===== src/rtl/fp_mult_seq_ctrl.sv =====
// Sequencing wrapper for the iterative shift-add FP32 multiplier core: operand handshake,
// core restart, iteration count, result capture. Optional FP_SPECIAL_BYPASS_EN short-cuts specials.
module fp_mult_seq_ctrl #(
  parameter int unsigned MUL_CYCLES = 24
) (
  input  logic        CLK,
  input  logic        RST,
  input  logic        in_valid,
  output logic        in_ready,
  input  logic [31:0] A_in,
  input  logic [31:0] B_in,
  output logic [31:0] mul_A,
  output logic [31:0] mul_B,
  output logic        mul_RST,
  input  logic [31:0] mul_result,
  input  logic        mul_overflow,
  input  logic        mul_underflow,
  output logic        out_valid,
  input  logic        out_ready,
  output logic [31:0] result,
  output logic        overflow,
  output logic        underflow,
  output logic        invalid
);

  localparam int unsigned CntW = $clog2(MUL_CYCLES + 1);

  typedef enum logic [1:0] {StIdle, StLoad, StRun, StDone} state_e;

  state_e          state_q, state_d;
  logic [CntW-1:0] cnt_q;
  logic            mul_rst_q;
  logic            accept;
  logic            run_done;
  logic            byp;
  logic [31:0]     byp_result;
  logic            byp_invalid;

  assign accept   = in_ready & in_valid;
  assign run_done = (state_q == StRun) && (cnt_q == CntW'(MUL_CYCLES));
  assign mul_RST  = mul_rst_q;

`ifdef FP_SPECIAL_BYPASS_EN
  logic a_zero, a_inf, a_nan, b_zero, b_inf, b_nan, sign;

  always_comb begin
    a_zero      = (A_in[30:23] == 8'h00);
    a_inf       = (A_in[30:23] == 8'hFF) && (A_in[22:0] == 23'd0);
    a_nan       = (A_in[30:23] == 8'hFF) && (A_in[22:0] != 23'd0);
    b_zero      = (B_in[30:23] == 8'h00);
    b_inf       = (B_in[30:23] == 8'hFF) && (B_in[22:0] == 23'd0);
    b_nan       = (B_in[30:23] == 8'hFF) && (B_in[22:0] != 23'd0);
    sign        = A_in[31] ^ B_in[31];
    byp         = a_zero | a_inf | a_nan | b_zero | b_inf | b_nan;
    byp_invalid = 1'b0;
    if (a_nan || b_nan) begin
      byp_result = 32'h7FC0_0000;
    end else if ((a_inf && b_zero) || (a_zero && b_inf)) begin
      byp_result  = 32'h7FC0_0000;
      byp_invalid = 1'b1;
    end else if (a_inf || b_inf) begin
      byp_result = {sign, 8'hFF, 23'd0};
    end else begin
      // Denormals are flushed to zero, so any remaining special is a signed zero.
      byp_result = {sign, 31'd0};
    end
  end
`else
  assign byp         = 1'b0;
  assign byp_result  = 32'd0;
  assign byp_invalid = 1'b0;
`endif

  always_ff @(posedge CLK or negedge RST) begin
    if (!RST) begin
      state_q <= StIdle;
    end else begin
      state_q <= state_d;
    end
  end

  always_comb begin
    state_d = state_q;
    unique case (state_q)
      StIdle: if (accept) state_d = byp ? StDone : StLoad;
      StLoad: state_d = StRun;
      StRun:  if (run_done) state_d = StDone;
      StDone: if (out_ready) state_d = StIdle;
      default: state_d = StIdle;
    endcase
  end

  always_comb begin
    in_ready  = (state_q == StIdle);
    out_valid = (state_q == StDone);
  end

  always_ff @(posedge CLK or negedge RST) begin
    if (!RST) begin
      mul_A     <= 32'd0;
      mul_B     <= 32'd0;
      mul_rst_q <= 1'b0;
      cnt_q     <= '0;
      result    <= 32'd0;
      overflow  <= 1'b0;
      underflow <= 1'b0;
      invalid   <= 1'b0;
    end else begin
      if (accept) begin
        mul_A <= A_in;
        mul_B <= B_in;
        if (byp) begin
          result    <= byp_result;
          overflow  <= 1'b0;
          underflow <= 1'b0;
          invalid   <= byp_invalid;
        end else begin
          // Core is pulsed into reset for the LOAD cycle only.
          mul_rst_q <= 1'b0;
        end
      end
      if (state_q == StLoad) begin
        mul_rst_q <= 1'b1;
        cnt_q     <= '0;
      end
      if (state_q == StRun && !run_done) begin
        cnt_q <= cnt_q + CntW'(1);
      end
      if (run_done) begin
        result    <= mul_result;
        overflow  <= mul_overflow;
        underflow <= mul_underflow;
        invalid   <= 1'b0;
      end
    end
  end

endmodule


===== config.mk =====
export PLATFORM = asap7
export DESIGN_NAME = fp_mult_seq_ctrl
export DESIGN_NICKNAME = d
export VERILOG_FILES = /design/src/rtl/fp_mult_seq_ctrl.sv
export SDC_FILE = /design/constraint.sdc
export NUM_CORES = 1
export LEC_CHECK = 0
export BUFFER_PORTS_ARGS = -buffer_cell BUFx2_ASAP7_75t_R
export CAP_MARGIN = 20
export CELL_PAD_IN_SITES_DETAIL_PLACEMENT = 0
export CELL_PAD_IN_SITES_GLOBAL_PLACEMENT = 2
export CORE_UTILIZATION = 29
export CORNER = WC
export CTS_BUF_LIST = BUFx8_ASAP7_75t_R
export DETAILED_ROUTE_END_ITERATION = 8
export GPL_TIMING_DRIVEN = 0
export HOLD_SLACK_MARGIN = 6.0
export MAX_ROUTING_LAYER = M5
export PLACE_DENSITY_LB_ADDON = 0.15
export SYNTH_ARGS = -nofsm -noshare
export SYNTH_HDL_FRONTEND = slang
export SYNTH_SLANG_ARGS = --single-unit

===== constraint.sdc =====
# times in ps, capacitances in fF
create_clock -name CLK -period 366 [get_ports CLK]
set_input_delay 18.3 -clock CLK [delete_from_list [all_inputs] [get_ports CLK]]
set_output_delay 18.3 -clock CLK [all_outputs]
set_load 0.5 [all_outputs]

===== asap7_excerpts/config.mk =====
# From asap7/config.mk (excerpt)
# The design's config.mk overrides what is set with ?=.
export DONT_USE_CELLS          = *x1p*_ASAP7* *xp*_ASAP7*
export DONT_USE_CELLS          += SDF* ICG*
export IO_PLACER_H             ?= M4
export IO_PLACER_V             ?= M5
export PLACE_DENSITY ?= 0.60
export MIN_ROUTING_LAYER       ?= M2
export MIN_CLK_ROUTING_LAYER   ?= M4
export MAX_ROUTING_LAYER       ?= M7

===== asap7_excerpts/tech.lef =====
# From asap7/lef/asap7_tech_1x_201209.lef (excerpt)
LAYER M1
  TYPE ROUTING ;
  DIRECTION VERTICAL ;
  PITCH 0.036 ;
  WIDTH 0.018 ;
END M1
LAYER M2
  TYPE ROUTING ;
  DIRECTION HORIZONTAL ;
  WIDTH 0.018 ;
  PITCH 0.045 0.036 ;
END M2
LAYER M3
  TYPE ROUTING ;
  DIRECTION VERTICAL ;
  PITCH 0.036 ;
  WIDTH 0.018 ;
END M3
LAYER M4
  TYPE ROUTING ;
  DIRECTION HORIZONTAL ;
  PITCH 0.048 ;
  WIDTH 0.024 ;
END M4
LAYER M5
  TYPE ROUTING ;
  DIRECTION VERTICAL ;
  PITCH 0.048 ;
  WIDTH 0.024 ;
END M5
LAYER M6
  TYPE ROUTING ;
  DIRECTION HORIZONTAL ;
  PITCH 0.064 ;
  WIDTH 0.032 ;
END M6
LAYER M7
  TYPE ROUTING ;
  DIRECTION VERTICAL ;
  PITCH 0.064 ;
  WIDTH 0.032 ;
  TYPE ROUTING ;
  DIRECTION VERTICAL ;
END M7
# From asap7/lef/asap7sc7p5t_28_R_1x_220121a.lef (excerpt)
SITE asap7sc7p5t
  CLASS CORE ;
  SIZE 0.054 BY 0.270 ;
END asap7sc7p5t

===== asap7_excerpts/setRC.tcl =====
# From asap7/setRC.tcl (excerpt)
# kohm/um and fF/um, for estimates until the routed wires are extracted.
set_layer_rc -layer M2 -resistance 4.62311E-02 -capacitance 1.84542E-01
set_layer_rc -layer M3 -resistance 3.63251E-02 -capacitance 1.53955E-01
set_layer_rc -layer M4 -resistance 2.03083E-02 -capacitance 1.89434E-01
set_layer_rc -layer M5 -resistance 1.93005E-02 -capacitance 1.71593E-01
set_layer_rc -layer M6 -resistance 1.18619E-02 -capacitance 1.76146E-01
set_layer_rc -layer M7 -resistance 1.25311E-02 -capacitance 1.47030E-01
set_wire_rc -signal -resistance 3.23151E-02 -capacitance 1.73323E-01
set_wire_rc -clock -resistance 5.13971E-02 -capacitance 1.44549E-01

===== asap7_excerpts/cells.lib =====
/* An excerpt, not the whole library; the values are those that the flow read. Cells: for some kinds
   of gate, the type with the most total area after synthesis of the first run. Some cells of the
   worst setup path after layout of the first run are included. Delay tables are given for some arcs
   of that path, cut to the rows and columns near its slews and loads. Of an arc's conditions, only
   those that set its delay on the path are kept. All files have the units and conditions of the
   first. Other cells, attributes and tables are omitted. */
/* asap7/lib/NLDM/asap7sc7p5t_AO_RVT_SS_nldm_211120.lib.gz */
library (asap7sc7p5t_AO_RVT_SS_nldm_211120) {
  delay_model : table_lookup;
  capacitive_load_unit (1,ff);
  leakage_power_unit : "1pW";
  time_unit : "1ps";
  voltage_unit : "1V";
  nom_temperature : 100;
  nom_voltage : 0.63;
  operating_conditions (PVT_0P63V_100C) {
    process : 1;
    temperature : 100;
    voltage : 0.63;
  }
  lu_table_template (delay_template_7x7_x1) {
    variable_1 : input_net_transition;
    variable_2 : total_output_net_capacitance;
  }
  cell (AO21x1_ASAP7_75t_R) {
    area : 0.08748;
    leakage_power () {
      value : 1595.57;
    }
    pin (Y) {
      direction : output;
      function : "(A1 * A2) + (B)";
    }
    pin (A1) {
      direction : input;
      capacitance : 0.514506;
    }
    pin (A2) {
      direction : input;
      capacitance : 0.528252;
    }
    pin (B) {
      direction : input;
      capacitance : 0.529141;
    }
  }
  cell (AO21x2_ASAP7_75t_R) {
    area : 0.10206;
    pin (Y) {
      direction : output;
      function : "(A1 * A2) + (B)";
      timing () {
        related_pin : "B";
        timing_sense : positive_unate;
        timing_type : combinational;
        when : "(!A1 * A2)";
        cell_rise (delay_template_7x7_x1) {
          index_1 ("10, 20");
          index_2 ("1.44, 2.88, 5.76");
          values ( \
            "24.0494, 29.1886, 38.7344", \
            "27.6767, 32.8423, 42.4477" \
          );
        }
      }
    }
    pin (A1) {
      direction : input;
      capacitance : 0.514953;
    }
    pin (A2) {
      direction : input;
      capacitance : 0.529686;
    }
    pin (B) {
      direction : input;
      capacitance : 0.530288;
    }
  }
}
/* asap7/lib/NLDM/asap7sc7p5t_INVBUF_RVT_SS_nldm_220122.lib.gz */
library (asap7sc7p5t_INVBUF_RVT_SS_nldm_211120) {
  lu_table_template (delay_template_7x7_x1) {
    variable_1 : input_net_transition;
    variable_2 : total_output_net_capacitance;
  }
  cell (BUFx6f_ASAP7_75t_R) {
    area : 0.1458;
    pin (Y) {
      direction : output;
      function : "A";
      timing () {
        related_pin : "A";
        timing_sense : positive_unate;
        timing_type : combinational;
        cell_rise (delay_template_7x7_x1) {
          index_1 ("20, 40, 80");
          index_2 ("2.88, 5.76, 11.52");
          values ( \
            "26.0903, 29.8465, 36.5101", \
            "32.6793, 36.4116, 43.1712", \
            "41.9632, 45.89, 52.7456" \
          );
        }
      }
    }
    pin (A) {
      direction : input;
      capacitance : 1.11924;
    }
  }
  cell (INVx1_ASAP7_75t_R) {
    area : 0.04374;
    leakage_power () {
      value : 707.158;
    }
    pin (Y) {
      direction : output;
      function : "!A";
    }
    pin (A) {
      direction : input;
      capacitance : 0.578766;
    }
  }
}
/* asap7/lib/NLDM/asap7sc7p5t_SEQ_RVT_SS_nldm_220123.lib */
library (asap7sc7p5t_SEQ_RVT_SS_nldm_220123) {
  lu_table_template (delay_template_7x7) {
    variable_1 : input_net_transition;
    variable_2 : total_output_net_capacitance;
  }
  cell (DFFASRHQNx1_ASAP7_75t_R) {
    area : 0.37908;
    leakage_power () {
      value : 4004.39;
    }
    pin (QN) {
      direction : output;
      function : "IQN";
      timing () {
        related_pin : "CLK";
        timing_sense : non_unate;
        timing_type : rising_edge;
        cell_rise (delay_template_7x7) {
          index_1 ("20, 40");
          index_2 ("0.72, 1.44, 2.88");
          values ( \
            "80.9714, 89.1247, 102.605", \
            "87.9139, 96.0466, 109.524" \
          );
        }
      }
    }
    pin (CLK) {
      direction : input;
      capacitance : 0.433982;
    }
    pin (D) {
      direction : input;
      capacitance : 0.527811;
    }
    pin (RESETN) {
      direction : input;
      capacitance : 0.704025;
    }
    pin (SETN) {
      direction : input;
      capacitance : 1.02641;
    }
    ff (IQN,IQNN) {
      clear : "!SETN";
      clocked_on : "CLK";
      next_state : "!D";
      preset : "!RESETN";
    }
  }
}
/* asap7/lib/NLDM/asap7sc7p5t_SIMPLE_RVT_SS_nldm_211120.lib.gz */
library (asap7sc7p5t_SIMPLE_RVT_SS_nldm_211120) {
  lu_table_template (delay_template_7x7_x1) {
    variable_1 : input_net_transition;
    variable_2 : total_output_net_capacitance;
  }
  cell (AND2x2_ASAP7_75t_R) {
    area : 0.08748;
    leakage_power () {
      value : 2258.46;
    }
    pin (Y) {
      direction : output;
      function : "(A * B)";
      timing () {
        related_pin : "B";
        timing_sense : positive_unate;
        timing_type : combinational;
        cell_rise (delay_template_7x7_x1) {
          index_1 ("10, 20, 40");
          index_2 ("1.44, 2.88");
          values ( \
            "29.6422, 35.3243", \
            "32.8624, 38.5289", \
            "39.1545, 44.7979" \
          );
        }
      }
    }
    pin (A) {
      direction : input;
      capacitance : 0.447496;
    }
    pin (B) {
      direction : input;
      capacitance : 0.490388;
    }
  }
  cell (NOR2x1_ASAP7_75t_R) {
    area : 0.08748;
    leakage_power () {
      value : 1352.53;
    }
    pin (Y) {
      direction : output;
      function : "(!A * !B)";
    }
    pin (A) {
      direction : input;
      capacitance : 0.940205;
    }
    pin (B) {
      direction : input;
      capacitance : 0.955654;
    }
  }
}

After elaboration in Yosys (flattened, before gate mapping)
Index checks and enable logic that the tools add are counted.

cells by class
  bitwise logic cells = 1
  multiplexer cells = 12
  reduce and logical (&&, ||, !) cells = 7
  eq/ne operators = 7
  add/sub/neg operators = 1

operator list
  operator               count
  $mux W32               1
  $mux W5                2
  $pmux W2 S4            1
  $mux W2                3
  $add A5 B1 Y5 const B  1
  $eq A5 B5 Y1 const B   1
  $mux W1                5
  $eq A2 B2 Y1 const B   2
  $ne A2 B1 Y1 const B   2
  $reduce_bool A2 Y1     2
  $reduce_and A3 Y1      1
  $eq A2 B1 Y1 const B   1
  $logic_and A1 B1 Y1    2
  $logic_not A2 Y1       1
  $ne A2 B2 Y1 const B   1
  $and A1 B1 Y1          1
  $logic_not A1 Y1       1

storage, ports and cells
  bits in registers = 107
  output and inout bits = 102
  logic and storage cells = 37

Depth between registers and ports, before layout
Gate-level depths: netlist of the first run.

  depth in word-level cells = 5
  depth in mapped cells = 6
  gate-level depth less buffers = 4

Worst setup path before layout of the first run
OpenSTA, ideal clock, no wires.

  kind = flip-flop to flip-flop
  start point = reg cnt_q[0]
  end point = reg result[10]
  data required time = 332.2 ps
  slack = -3.0 ps
  clock period less this slack = 369.0 ps
  cell stages (with the launch flop) = 6
  arrival = 335.1 ps
  library setup time = 33.8 ps
  path through = DFFASRHQNx1 -> AND2x4 -> AND5x2 -> BUFx6f -> AND2x2 -> AO21x2

on the way
  cells in the longest elaborated chain, start to end = 2

ends and longest elaborated chain
  what                    line  text
  from (decl)             31    logic [CntW-1:0] cnt_q;
  from (signal assigned)  127   cnt_q <= cnt_q + CntW'(1);
  $eq A5 B5 Y1            40    assign run_done = (state_q == StRun) && (cnt_q == CntW'(MUL_CYCLES));
  $logic_and A1 B1 Y1     40
  to (signal assigned)    113   result <= byp_result;
  to (signal assigned)    130   result <= mul_result;
  to (decl)               20    output logic [31:0] result,

Every way passes these cells.
A chain may end at the register's enable or synchronous reset.

Worst setup path after layout of the first run
  start point = reg state_q[0]
  end point = reg result[24]

on the way
  cells in the longest elaborated chain, start to end = 2

ends and longest elaborated chain
  what                    line  text
  from (decl)             30    state_e state_q, state_d;
  from (signal assigned)  76    state_q <= StIdle;
  from (signal assigned)  78    state_q <= state_d;
  $eq A2 B2 Y1            40
  $logic_and A1 B1 Y1     40

Every way passes these cells.

Cells and area after synthesis of the first run, for the excerpt's cell types
instances and area
  library cell                   count  area (µm²)
  DFFASRHQNx1                    106    40.182
  AO21x1                         73     6.386
  NOR2x1                         66     5.774
  INVx1                          107    4.680
  AND2x2                         35     3.062
  AO21x2                         30     3.062
  BUFx6f                         7      1.021
  types not in the excerpt (18)  43     4.389
  all cells                      467    68.555

Worst setup path after layout of the first run, arc by arc
Extracted parasitics: loads include the wires, and delays are computed at the effective capacitance, not at the whole load.

start of the path
  kind = flip-flop to flip-flop
  clock arrival at the launching flip-flop = 78.7 ps

arcs
  library cell  pins       edges         wire delay to the input (ps)  input slew (ps)  fanout  output load (fF)  arc delay (ps)
  DFFASRHQNx1   CLK to QN  rise to rise  0.0                           27.5             1       1.27              89.8
  BUFx6f        A to Y     rise to rise  0.1                           38.5             3       2.65              31.8
  AND2x4        A to Y     rise to rise  0.3                           13.4             1       1.17              26.3
  AND5x2        E to Y     rise to rise  0.1                           13.0             5       5.17              73.3
  BUFx6f        A to Y     rise to rise  0.3                           53.0             2       3.62              36.4
  BUFx12f       A to Y     rise to rise  0.9                           16.8             10      7.28              26.0
  AND2x2        B to Y     rise to rise  1.1                           16.5             1       0.60              28.4
  AO21x2        B to Y     rise to rise  0.0                           12.6             1       0.56              21.8

end of the path
  arrival = 415.4 ps
  data required time = 415.8 ps
  slack = 0.3 ps

==> results of run 1 <==
[path summary, 6_finish.rpt]
path	to	depth (start not counted)
worst min-delay path	state_q[0]$_DFFE_PN0P_	4
worst min register to register	result[31]$_DFFE_PN0P_	2
worst max-delay path	result[24]$_DFFE_PN0P_	7
worst max register to register	result[24]$_DFFE_PN0P_	7
max in group asynchronous	mul_B[21]$_DFFE_PN0P_	4
min in group asynchronous	result[10]$_DFFE_PN0P_	4
[power breakdown]
| group | leakage [nW] | switching, mW | internal [mW] |
|---|---|---|---|
| registers | 248 | 0.0782 | 0.462 |
| logic | 883 | 0.238 | 0.338 |
| clock network | 35.7 | 0.0908 | 0.0705 |
[sequential cells by signal, indices dropped and copies added, names as in the netlist]
signal,count
mul_A,32
mul_B,32
result,32
cnt_q,5
state_q,2
mul_RST,1
overflow,1
underflow,1
[logic make-up after synthesis]
kind of cell / after synthesis / share of synthesized area [%]
AO/OA/AOI/OAI: 114 / 15.65
flip-flops: 106 / 58.61
AND/OR/NAND/NOR: 112 / 14.78
buffers and inverters: 133 / 10.83
other: 2 / 0.1276
[through the flow]
stage	instances	util, %
after floorplan	572	-
after global placement	886	39.30
after detailed placement	888	39.65
after CTS	1085	46.84
after global routing	1089	47.04
final	1089	47.04
[area by class of cell]
class,count,area share (%)
tie,107,4.290
tap,112,2.994
buffer,23,2.847
inverter,108,4.424
timing repair inverter,1,0.08019
sequential,106,36.83
timing repair buffer,391,27.19
clock buffer,9,1.443
multi-input combinational,226,19.51
clock inverter,6,0.3876
[metal layers]
| metal | vias to the layer above | global-route usage (%) |
|---|---|---|
| M4 | 112 | 2.491 |
| M6 | 0 | - |
| M5 | 0 | 2.926 |
| M7 | - | - |
| M3 | 339 | 14.14 |
| M1 | 2311 | - |
| M2 | 3056 | 16.37 |
[tightest hold or removal path, delay by kind of cell]
family	cells	cell delay (ps)
buffers and inverters	3	53
AOI/OAI and AO/OA	1	40
[cells in the final DEF, fill, tap and decap left out, types with 3 or more instances in the layout]
cell type	instances
AND2x2	28
AND2x4	8
AO21x1	73
AO21x2	30
BUFx12f	4
BUFx2	381
BUFx3	10
BUFx4f	5
BUFx6f	11
BUFx8	9
DFFASRHQNx1	106
INVx1	108
INVx4	3
NOR2x1	66
OAI21x1	3
OR4x1	3
TIEHIx1	106
[timing repair]
action                                  in CTS  in global routing
hold buffers                               170                  0
gates resized for setup                     29                  7
setup buffers                               12                  2
endpoints found under the hold margin      127                  0
pin swaps                                   13                  5
endpoints found under the setup margin      96                 92
cloned                                       2                  3
==> reports/metrics.yaml, run 1 <==
power_and_ir_drop:
  p_per_area_nw_per_um2: 11720
  power_mw: 1.279
  ir_drop_v: 0.003122
  total_leakage_power_nw: 1167
logic_synthesis:
  syn_avg_cell_area_um2: 0.1468
  yosysTopAreaCell: "DFFASRHQNx1"
  ys.flop_type: "DFFASRHQNx1"
  syn_inst: 467
  yosys_warnings: 1
  async_flop_share_pct: 100.0
  ys_top_cells_by_area: "DFFASRHQNx1, AO21x1, NOR2x1, INVx1, AND2x2"
  yosysTopAreaCellShare_pct: 58.61
  ys_ff_latch: 106
  post-synth-top-count-cell: "INVx1"
  synth_top_cells_by_count: "INVx1, DFFASRHQNx1, AO21x1, NOR2x1, AND2x2"
  synth.distinct_cells: 25
  yosysSeqAreaShare_pct: 58.61
  synth_area_um2: 68.56
timing:
  relSlewSlack_pct: 42.78
  hold_viol: 0
  drv_slew: 0
  setup_violations: 0
  setup_tns_ps: 0
  post-route-period-util_pct: 99.91
  rsz0062_at_grt: "true"
  finalClockSkew_ps: 4.940
  fin_crit_ps: 365.7
  timing.hold.ws_ps: 9.337
  worst_slack_ps: 0.3223
  tightest_slew_ps: 183.1
  fmax_mhz: 2735
global_route:
  grt-ovfl-total: 0
  grt_usage_pct: 9.509
  grt_pass1_wl_mm: 2.859
  grt_start_max_net_pins: 45
  grt_pass1_vias: 5978
cts:
  clk_pin_slew_ps: 28
  root_buffer: "BUFx8"
  ctsLongestPathBuffers: 2
  insertion_delay_ps: 79
  htree_levels: 3
  numCtsBuffers: 9
  cts_sinks: 106
  cts_tree: "done"
run_status:
  status: "completed"
setup_path:
  required_ps: 416
  critPathBufInv: 3
  worstSetupStartpoint: "state_q[0]$_DFFE_PN0P_"
  cp_max_fo: 10
  cp_common_cell: "BUFx6f"
  crit_type: "flop to flop"
  endpoint_kind: "flop"
  slowest_stage: "DFFASRHQNx1"
  start_kind: "flop"
  cp_cell_sequence: "BUFx6f -> AND2x4 -> AND5x2 -> BUFx6f -> BUFx12f -> AND2x2 -> AO21x2"
  rr_startpoint: "state_q[0]$_DFFE_PN0P_"
  r2r_slack_ps: 0.3
  cp_top_family: "simple AND/OR/NAND/NOR gates"
  cp_data_arrival_time_ps: 415
  cpPeakStageDelay_ps: 90
layout:
  antenna_cells: 0
  fillers: 1311
  final-seq-area_um2: 40.18
  layout.nets: 1075
  stdcell_area_um2: 109.1
  multi_input_area_um2: 21.29
  drive_gt1_share_pct: 51.28
  area_growth_pct: 59.12
floorplanning:
  io_pins: 204
  dieArea_um2: 301.9
  die_x_um: 17.38
  start_util_pct: 29.56
  row_count: 56
  core_um2: 231.9
  fp.dieH_um: 17.38
drt:
  final_antenna_net_count: 0
  vias: 5818
  drt_iter0_markers: 71
  wl_m4_um: 155
  post_drt_via_cell_ratio: 5.343
  wl_mm: 1.799
  drc: 0
  drtPass1Iterations: 2
  wl_m3_um: 829
  highest_layer: "M5"
  wl_per_cell_um: 1.652
  m2Wirelength_um: 718
placed_design:
  gp_congestion: 0.5749
  dpl_cell_area_um2: 91.94
  io_buffer_count: 202
  dp_hpwl_mm: 1.306
  dp_slack_ps: -28.98
job:
  drv_cap: 0
hold_path:
  worstHoldPathType: "input pin to flop"
  hp-start: "out_ready"
Power figures use the tool's default switching activity.
==> run 2: changes to the inputs <==
--- a/config.mk
+++ b/config.mk
@@ -5,14 +5,15 @@
 export SDC_FILE = /design/constraint.sdc
 export NUM_CORES = 1
 export LEC_CHECK = 0
-export BUFFER_PORTS_ARGS = -buffer_cell BUFx2_ASAP7_75t_R
+export ABC_AREA = 1
 export CAP_MARGIN = 20
 export CELL_PAD_IN_SITES_DETAIL_PLACEMENT = 0
 export CELL_PAD_IN_SITES_GLOBAL_PLACEMENT = 2
-export CORE_UTILIZATION = 29
+export CORE_UTILIZATION = 35
 export CORNER = WC
 export CTS_BUF_LIST = BUFx8_ASAP7_75t_R
 export DETAILED_ROUTE_END_ITERATION = 8
+export DONT_BUFFER_PORTS = 1
 export GPL_TIMING_DRIVEN = 0
 export HOLD_SLACK_MARGIN = 6.0
 export MAX_ROUTING_LAYER = M5
==> constraint.sdc (replaced) <==
# times in ps, capacitances in fF
create_clock -name CLK -period 366 [get_ports CLK]
set_input_delay 109.8 -clock CLK [delete_from_list [all_inputs] [get_ports CLK]]
set_output_delay 109.8 -clock CLK [all_outputs]
set_load 0.5 [all_outputs]
==> reports/metrics.yaml, run 2 <==
timing:
  hold_viol: 0  # unchanged
  tightest_slew_ps: 270.7  # was 183.1 ps
  relSlewSlack_pct: 15.40  # was 42.78%
  worst_slack_ps: -5.725  # was 0.3223 ps
  fmax_mhz: 2690  # was 2735 MHz
  setup_tns_ps: -5.725  # was 0 ps
  post-route-period-util_pct: 101.6  # was 99.91%
  drv_slew: 0  # unchanged
  fin_crit_ps: 371.7  # was 365.7 ps
  finalClockSkew_ps: 5.624  # was 4.940 ps
  rsz0062_at_grt: "true"  # unchanged
  setup_violations: 1  # was 0
layout:
  drive_gt1_share_pct: 16.02  # was 51.28%
  reg_top3: "mul_A x32, mul_B x32, result x32"  # unchanged
  final_cell_mix: "INVx1, DFFASRHQNx1, TIEHIx1"  # was BUFx2, INVx1, DFFASRHQNx1, TIEHIx1, AO21x1
  final_common_cell: "INVx1"  # was BUFx2
  antenna_cells: 0  # unchanged
  layout.nets: 790  # was 1,075
  area_growth_pct: 17.14  # was 59.12%
  final_cells: 801  # was 1,089
logic_synthesis:
  yosysSeqAreaShare_pct: 53.07  # was 58.61%
  post-synth-top-count-cell: "INVx1"  # unchanged
  ys_top_cells_by_area: "DFFASRHQNx1, AO21x1, NOR2x1, INVx1, NAND2x2"  # was DFFASRHQNx1, AO21x1, NOR2x1, INVx1, AND2x2
  synth_area_um2: 75.71  # was 68.56 µm²
  ys_ff_latch: 106  # unchanged
  yosys_warnings: 1  # unchanged
  synth.distinct_cells: 24  # was 25
  yosysTopAreaCell: "DFFASRHQNx1"  # unchanged
  syn_inst: 550  # was 467
  async_flop_share_pct: 100.0  # unchanged
  ys.flop_type: "DFFASRHQNx1"  # unchanged
  synth_top_cells_by_count: "INVx1, DFFASRHQNx1, AO21x1, NOR2x1, OR3x1"  # was INVx1, DFFASRHQNx1, AO21x1, NOR2x1, AND2x2
  syn_avg_cell_area_um2: 0.1377  # was 0.1468 µm²
  yosysTopAreaCellShare_pct: 53.07  # was 58.61%
setup_path:
  critPathBufInv: 0  # was 3
  cp_top_family: "flip-flops"  # was simple AND/OR/NAND/NOR gates
  endpoint_kind: "primary output"  # was flop
  cp_max_fo: 5  # was 10
  slowest_stage: "DFFASRHQNx1"  # unchanged
  cp_cell_sequence: "AND2x2"  # was BUFx6f -> AND2x4 -> AND5x2 -> BUFx6f -> BUFx12f -> AND2x2 -> AO21x2
  crit_type: "flop to primary output"  # was flop to flop
  start_kind: "flop"  # unchanged
  cp_data_arrival_time_ps: 262  # was 415 ps
  required_ps: 256  # was 416 ps
  cpPeakStageDelay_ps: 127  # was 90 ps
drt:
  wl_m4_um: 157  # was 155 µm
  final_antenna_net_count: 0  # unchanged
  post_drt_via_cell_ratio: 6.099  # was 5.343
  wl_m3_um: 724  # was 829 µm
  wl_per_cell_um: 2.092  # was 1.652 µm
  drc: 0  # unchanged
  vias: 4885  # was 5,818
  highest_layer: "M5"  # unchanged
  drt_iter0_markers: 84  # was 71
  m2Wirelength_um: 662  # was 718 µm
  wl_mm: 1.676  # was 1.799 mm
  drtPass1Iterations: 4  # was 2
placed_design:
  dp.cells: 763  # was 888
  dp_slack_ps: -35.63  # was -28.98 ps
  dp_hpwl_mm: 1.233  # was 1.306 mm
  gp_congestion: 0.5756  # was 0.5749
  io_buffer_count: 0  # was 202
run_status:
  violations: "negative setup slack"
  status: "finished, violations left"  # was completed
cts:
  numCtsBuffers: 9  # unchanged
  clk_pin_slew_ps: 30  # was 28 ps
  cts_sinks: 106  # unchanged
  insertion_delay_ps: 80  # was 79 ps
  cts_tree: "done"  # unchanged
  htree_levels: 3  # unchanged
  ctsLongestPathBuffers: 2  # unchanged
  root_buffer: "BUFx8"  # unchanged
floorplanning:
  fp.dieH_um: 16.71  # was 17.38 µm
  io_pins: 204  # unchanged
  row_count: 54  # was 56
  dieArea_um2: 279.2  # was 301.9 µm²
  die_x_um: 16.71  # was 17.38 µm
  core_um2: 213.4  # was 231.9 µm²
  start_util_pct: 35.49  # was 29.56%
job:
  drv_cap: 0  # unchanged
global_route:
  grt_pass1_vias: 4769  # was 5,978
  grt_usage_pct: 9.262  # was 9.509%
  grt_pass1_wl_mm: 2.535  # was 2.859 mm
  grt-ovfl-total: 0  # unchanged
  grt_start_max_net_pins: 107  # was 45
hold_path:
  worstHoldPathType: "input pin to flop"  # unchanged
power_and_ir_drop:
  total_leakage_power_nw: 827.5  # was 1167 nW
  ir_drop_v: 0.002965  # was 0.003122 V
  p_per_area_nw_per_um2: 11880  # was 11,720 nW/µm²
[run 2: report_power, final]
group          switching (mW)  internal, mW  leakage [nW]
clock                  0.0978        0.0742          39.9
combinational           0.214         0.201           514
sequential             0.0668         0.399           274
total                   0.379         0.674           828
[run 2: routing by layer]
| metal | vias up | global-route usage (%) |
|---|---|---|
| M6 | 0 | - |
| M3 | 310 | 12.42 |
| M1 | 1797 | - |
| M4 | 126 | 2.876 |
| M7 | - | - |
| M2 | 2652 | 16.07 |
| M5 | 0 | 4.093 |
[run 2: logic make-up (layout without fill, tap and decap cells)]
group                  Yosys count  count (layout)  share of synthesized area, %
buffers and inverters          175             213                         12.34
AND/OR/NAND/NOR                155             155                         20.89
AO/OA/AOI/OAI                  111             111                         13.36
flip-flops                     106             106                         53.07
other                            2             107                        0.1155
XOR/XNOR                         1               1                        0.2118
[run 2: repair_timing]
action / 4_1_cts / 5_1_grt
hold endpoints to repair: 106 / 1
setup buffers: 7 / 11
hold buffers: 1 / 1
gates cloned: 0 / 2
setup endpoints to repair: 49 / 65
pin swaps: 2 / 19
[run 2: path summary, 6_finish.rpt]
path,startpoint,end,slack (ps),depth (start not counted)
worst min-delay path,out_ready,state_q[1]$_DFFE_PN0P_,14,1
max in group asynchronous,RST,result[25]$_DFFE_PN0P_,231,1
worst min register to register,mul_RST$_DFFE_PN0P_,mul_RST$_DFFE_PN0P_,82,1
min in group asynchronous,RST,mul_A[20]$_DFFE_PN0P_,39,1
worst max register to register,state_q[0]$_DFFE_PN0P_,result[20]$_DFFE_PN0P_,1,8
worst max-delay path,state_q[1]$_DFFE_PN0P_,in_ready,-6,1
[run 2: through the flow]
step           util (%)  power, mW  instance area [µm²]  hold WS (ps)
3_3_place_gp      39.14     0.8469                83.51         83.90
6_report          41.57      1.054                88.69         14.27
2_1_floorplan         -     0.7964                80.37         80.12
3_5_place_dp      39.14     0.8498                83.51         83.89
5_1_grt           41.57      1.101                88.69         8.157
4_1_cts           40.72      1.035                86.88         9.219
[run 2: cell type report]
class                      instances  area [µm²]
buffer                            30       3.514
clock buffer                       9       1.575
clock inverter                     7       1.050
fill                            1133       124.7
inverter                         145       6.488
multi-input combinational        267       26.11
sequential                       106       40.18
tap                              108       3.149
tie                              107       4.680
timing repair buffer              22       1.939
